**src/rtl/rom_arb_pkg.sv**
```systemverilog
// Shared helpers for the ROM read arbiter: tag sizing, one-hot decode and
// modulo-N rotations over a fixed 16-bit working width.
package rom_arb_pkg;

  localparam int MAXN = 16;
  localparam int MAXW = $clog2(MAXN);

  function automatic int tag_width(input int n);
    return (n <= 2) ? 1 : $clog2(n);
  endfunction

  // Rotations wrap modulo n, so bits at or above n stay zero.
  function automatic logic [MAXN-1:0] rot_right(input logic [MAXN-1:0] v,
                                                input int sh, input int n);
    logic [MAXN-1:0] r;
    r = '0;
    for (int i = 0; i < MAXN; i++)
      if (i < n) r[MAXW'(i)] = v[MAXW'((i + sh) % n)];
    return r;
  endfunction

  function automatic logic [MAXN-1:0] rot_left(input logic [MAXN-1:0] v,
                                               input int sh, input int n);
    logic [MAXN-1:0] r;
    r = '0;
    for (int i = 0; i < MAXN; i++)
      if (i < n) r[MAXW'((i + sh) % n)] = v[MAXW'(i)];
    return r;
  endfunction

  function automatic logic [MAXW-1:0] onehot_to_idx(input logic [MAXN-1:0] oh);
    logic [MAXW-1:0] idx;
    idx = '0;
    for (int i = 0; i < MAXN; i++)
      if (oh[i]) idx = idx | MAXW'(i);
    return idx;
  endfunction

endpackage

```
**src/rtl/rr_pri_arb.sv**
```systemverilog
// Combinational round-robin picker: the first asserted req at or after ptr
// (wrapping) wins.
module rr_pri_arb
  import rom_arb_pkg::*;
#(
  parameter  int N  = 4,
  localparam int IW = tag_width(N)
) (
  input  logic [N-1:0]  req,
  input  logic [IW-1:0] ptr,
  output logic [N-1:0]  gnt,
  output logic [IW-1:0] win
);

  logic [MAXN-1:0] req_ext;
  logic [MAXN-1:0] rot;
  logic [MAXN-1:0] pick;
  logic [MAXN-1:0] gnt_ext;

  // NOTE: every always_comb output gets a default first, so no path can infer a latch.
  always_comb begin
    req_ext         = '0;
    req_ext[N-1:0]  = req;
    rot             = rot_right(req_ext, int'(ptr), N);
    // Descending scan: the lowest set bit of the rotated vector is kept.
    pick = '0;
    for (int i = MAXN - 1; i >= 0; i--)
      if (rot[i]) begin
        pick             = '0;
        pick[MAXW'(i)]   = 1'b1;
      end
    gnt_ext = rot_left(pick, int'(ptr), N);
    gnt     = gnt_ext[N-1:0];
    win     = IW'(onehot_to_idx(gnt_ext));
  end

endmodule

```
**src/rtl/rom_rd_arb.sv**
```systemverilog
// Round-robin read arbiter sharing one 1-cycle-latency ROM among NREQ
// requesters; data returns to the winner one cycle after its grant.
module rom_rd_arb
  import rom_arb_pkg::*;
#(
  parameter  int NREQ = 4,
  parameter  int DW   = 16,
  parameter  int AW   = 8,
  localparam int IDW  = tag_width(NREQ)
) (
  input  logic               clk,
  input  logic               rst_n,
  input  logic [NREQ-1:0]    req,
  input  logic [NREQ*AW-1:0] req_addr,
  output logic [NREQ-1:0]    gnt,
  output logic [NREQ-1:0]    rsp_valid,
  output logic [DW-1:0]      rsp_data,
  output logic               rom_ce,
  output logic [AW-1:0]      rom_addr,
  input  logic [DW-1:0]      rom_data
);

  logic [IDW-1:0] ptr;
  logic [IDW-1:0] win;
  logic [IDW-1:0] tag;
  logic           tag_valid;

  rr_pri_arb #(.N(NREQ)) u_arb (
    .req (req),
    .ptr (ptr),
    .gnt (gnt),
    .win (win)
  );

  assign rom_ce = |gnt;

  // gnt is one-hot, so OR-ing the gated addresses is the mux.
  always_comb begin
    rom_addr = '0;
    for (int i = 0; i < NREQ; i++)
      if (gnt[i]) rom_addr = rom_addr | req_addr[i*AW +: AW];
  end

  // NOTE: sequential state uses non-blocking assignments so every flop samples pre-edge values.
  always_ff @(posedge clk or negedge rst_n) begin
    if (!rst_n) begin
      ptr <= '0;
    end else if (rom_ce) begin
      ptr <= (win == IDW'(NREQ - 1)) ? '0 : win + 1'b1;
    end
  end

  // Tag tracks the read in flight; reset drops it so no stale response leaks out.
  always_ff @(posedge clk or negedge rst_n) begin
    if (!rst_n) begin
      tag       <= '0;
      tag_valid <= 1'b0;
    end else begin
      tag_valid <= rom_ce;
      if (rom_ce) tag <= win;
    end
  end

  always_comb begin
    rsp_valid = '0;
    for (int i = 0; i < NREQ; i++)
      rsp_valid[i] = tag_valid && (tag == IDW'(i));
  end

  // No data register: total table latency stays one cycle.
  assign rsp_data = rom_data;

endmodule

```
**config.mk**
```make
export PLATFORM = asap7
export DESIGN_NAME = rom_rd_arb
export DESIGN_NICKNAME = d
export VERILOG_FILES = /design/src/rtl/rom_arb_pkg.sv /design/src/rtl/rr_pri_arb.sv /design/src/rtl/rom_rd_arb.sv
export SDC_FILE = /design/constraint.sdc
export NUM_CORES = 1
export LEC_CHECK = 0
export BUFFER_PORTS_ARGS = -buffer_cell BUFx2_ASAP7_75t_R
export CAP_MARGIN = 30
export CORE_UTILIZATION = 40
export CORNER = TC
export CTS_CLUSTER_SIZE = 24
export DETAILED_ROUTE_END_ITERATION = 8
export GPL_ROUTABILITY_DRIVEN = 0
export GPL_TIMING_DRIVEN = 0
export PLACE_DENSITY = 0.93
export SETUP_SLACK_MARGIN = 20.0
export SKIP_CTS_REPAIR_TIMING = 1
export SYNTH_ARGS = -nofsm -noshare
export SYNTH_HDL_FRONTEND = slang
export SYNTH_HIERARCHICAL = 1
export SYNTH_MINIMUM_KEEP_SIZE = 0
export SYNTH_SLANG_ARGS = --single-unit
```
**constraint.sdc**
```tcl
# times in ps, capacitances in fF
create_clock -name clk -period 830 [get_ports clk]
set_input_delay 166 -clock clk [delete_from_list [all_inputs] [get_ports clk]]
set_output_delay 166 -clock clk [all_outputs]
set_load 1 [all_outputs]
```
==> results.tsv <==
stage	metric	value	unit
routing	wl_per_cell	1.65	µm
worst_setup_path	cp_max_fo	10	
logic_synthesis	yosysTopAreaCellShare	0.179	
timing	fmax	1860	MHz
clock_network	clkLatencyLatePin	35	ps
worst_setup_path	cp-start-kind	primary input	
worst_setup_path	crit_type	in2out	
logic_synthesis	synthMostInstantiatedCell	BUFx2	
grt	track_usage	0.0764	
flow_run	max-cap-violations	0	
floorplanning	dieArea	51.1	µm²
clock_network	cts_sinks	5	
logic_synthesis	syn_area	10.6	µm²
final_layout	area_growth_syn_to_layout	61.0	%
final_layout	regArea	1.90	µm²
clock_network	cts_max_level	1	
worst_setup_path	worst_setup_path_end_kind	output pin	
grt	grt_max_degree	11	
logic_synthesis	syn_inst	90	
placement	dp_hpwl	298	µm
clock_network	clk_pin_slew	12	ps
grt	overflow	0	
routing	drt-initial-drc-count	12	
clock_network	clockBufferDepth	2	
timing	finalCriticalPeriod	538	ps
floorplanning	start_util	0.430	
logic_synthesis	synth_area_leaders	DFFASRHQNx1, BUFx2, AO221x2, AO22x1, AO21x1	
routing	drtAntennaViolNets	0	
clock_network	cts_tree	built	
routing	via_per_inst	5.66	
routing	dr_total_vias	1144	
power	total_power	0.0970	mW
logic_synthesis	synth_cell_types	28	
timing	slew_headroom	0.819	
floorplanning	die_w	7.15	µm
worst_setup_path	cp.required	664	ps
timing	post-route-period-util	0.649	
timing	slew_violations	0	
floorplanning	core_area	24.7	µm²
final_layout	drive_above_1_share	0.669	
logic_synthesis	ys_warn_count	33	
timing	setup_viol	0	
final_layout	antenna_cells	0	
power	leakage	12.9	nW
grt	grt_pass1_vias	1101	
worst_setup_path	arrival	372	ps
routing	route.detailed.drc	0	
logic_synthesis	synth_seq_area_share	0.179	
final_layout	multi_input_area	6.31	µm²
logic_synthesis	synth_flop_cell	DFFASRHQNx1	
logic_synthesis	synth_seq_cells	5	
routing	drtPass1Iterations	2	
logic_synthesis	synth_commonest_cells	BUFx2, AO21x1, INVx1, AO22x1, AO221x2	
timing	clock_skew	1.56	ps
placement	portBuffers	68	
hold_path	hold_class	reg2reg	
power	ir_drop	2.01	mV
timing	rsz0062_at_grt	no	
final_layout	fin_util	0.693	
outcome	status	completed	
routing	wirelength	334	µm
floorplanning	io_pins	87	
final_layout	fillCellCount	162	
final_layout	finalNetCount	221	
power	pwr_density_cell	5670	mW/mm²
floorplanning	die_h	7.15	µm
clock_network	root_buffer	BUFx2	
logic_synthesis	synth_largest_area_cell	DFFASRHQNx1	
timing	fin_setup_tns	0	ps
timing	hold_viol	0	
logic_synthesis	syn_area_per_cell	0.118	µm²
grt	grt_pass1_wl	500	µm
clock_network	cts-buffers-inserted	3	
logic_synthesis	async_flop_share	1.00	
floorplanning	row_count	18	
timing	tightest_slew	57.8	ps
path summary, 6_finish.rpt:
kind / from / endpoint / slack [ps] / cells after the start
worst max-delay path: req[2] / rom_ce / 292 / 7
worst min-delay path: tag[0]$_DFFE_PN0P_ / tag[0]$_DFFE_PN0P_ / 70 / 1
worst max register to register: ptr[1]$_DFFE_PN0P_ / ptr[0]$_DFFE_PN0P_ / 513 / 10
worst min register to register: tag[0]$_DFFE_PN0P_ / tag[0]$_DFFE_PN0P_ / 70 / 1
max in group asynchronous: rst_n / tag[1]$_DFFE_PN0P_ / 692 / 1
min in group asynchronous: rst_n / ptr[0]$_DFFE_PN0P_ / 123 / 1
per-layer routing:
layer | vias to the layer above | wire length [µm] | GRT usage
M1 | 460 | - | -
M2 | 566 | 112 | 0.160
M3 | 97 | 133 | 0.138
M4 | 21 | 73 | 0.0521
M5 | 0 | 15 | 0.0270
M6 | 0 | 0 | 0
M7 | - | 0 | 0
per-stage QoR:
stage	cells	hold WS (ps)	setup WS [ps]	cell area, µm²
2_1_floorplan	94	63.8	337	10.8
3_3_place_gp	198	66.4	294	16.8
3_5_place_dp	198	70.3	293	16.8
4_1_cts	202	69.9	292	17.1
5_1_grt	202	72.3	286	17.1
6_report	202	70.5	292	17.1
registers in the layout, summed over array words and instances (netlist names):
register / cells
ptr: 2
tag: 2
tag_valid: 1
final cells by class:
| type | count | area share |
|---|---|---|
| multi-input cells | 54 | 0.369 |
| tie cells | 5 | 0.0128 |
| plain buffers | 20 | 0.109 |
| inverters | 10 | 0.0290 |
| clock buffers | 4 | 0.0171 |
| well taps | 36 | 0.0614 |
| repair buffers | 68 | 0.290 |
| flip-flops and latches | 5 | 0.111 |
worst max-delay path, stage by stage:
cell and delay, ps:
BUFx2 22, INVx1 18, AO21x1 24, OA211x2 47, OR4x1 45, BUFx6f 24, BUFx2 23
cell usage in the layout, fill, tap and decap left out, drive strengths merged:
| cell type | instances |
|---|---|
| BUF | 92 |
| AO21 | 10 |
| INV | 10 |
| AO22 | 9 |
| AO221 | 8 |
| DFFASRHQN | 5 |
| TIEHI | 5 |
| AND3 | 4 |
| NAND2 | 4 |
| NOR2 | 3 |
| OR3 | 2 |
| OAI21 | 2 |
| OA21 | 2 |
| OA211 | 2 |
| AND2 | 2 |
| OR4 | 1 |
| XOR2 | 1 |
| OA22 | 1 |
| OAI22 | 1 |
| AOI21 | 1 |
| AOI22 | 1 |
cells by family (layout without fill, tap and decap cells):
kind of cell / count (synthesis) / count (layout) / share of synthesized area
flops: 5 / 5 / 0.179
buf+inv: 30 / 102 / 0.223
compound gates: 37 / 37 / 0.430
simple gates: 16 / 16 / 0.150
xor+xnor: 1 / 1 / 0.0151
other cells: 1 / 5 / 0.00412
power by group:
group / total (mW) / internal [mW] / switching, mW
sequential: 0.0162 / 0.0128 / 0.00336
combinational: 0.0732 / 0.0406 / 0.0325
clock: 0.00757 / 0.00481 / 0.00276
No activity file was read; power rests on OpenSTA's default activity.
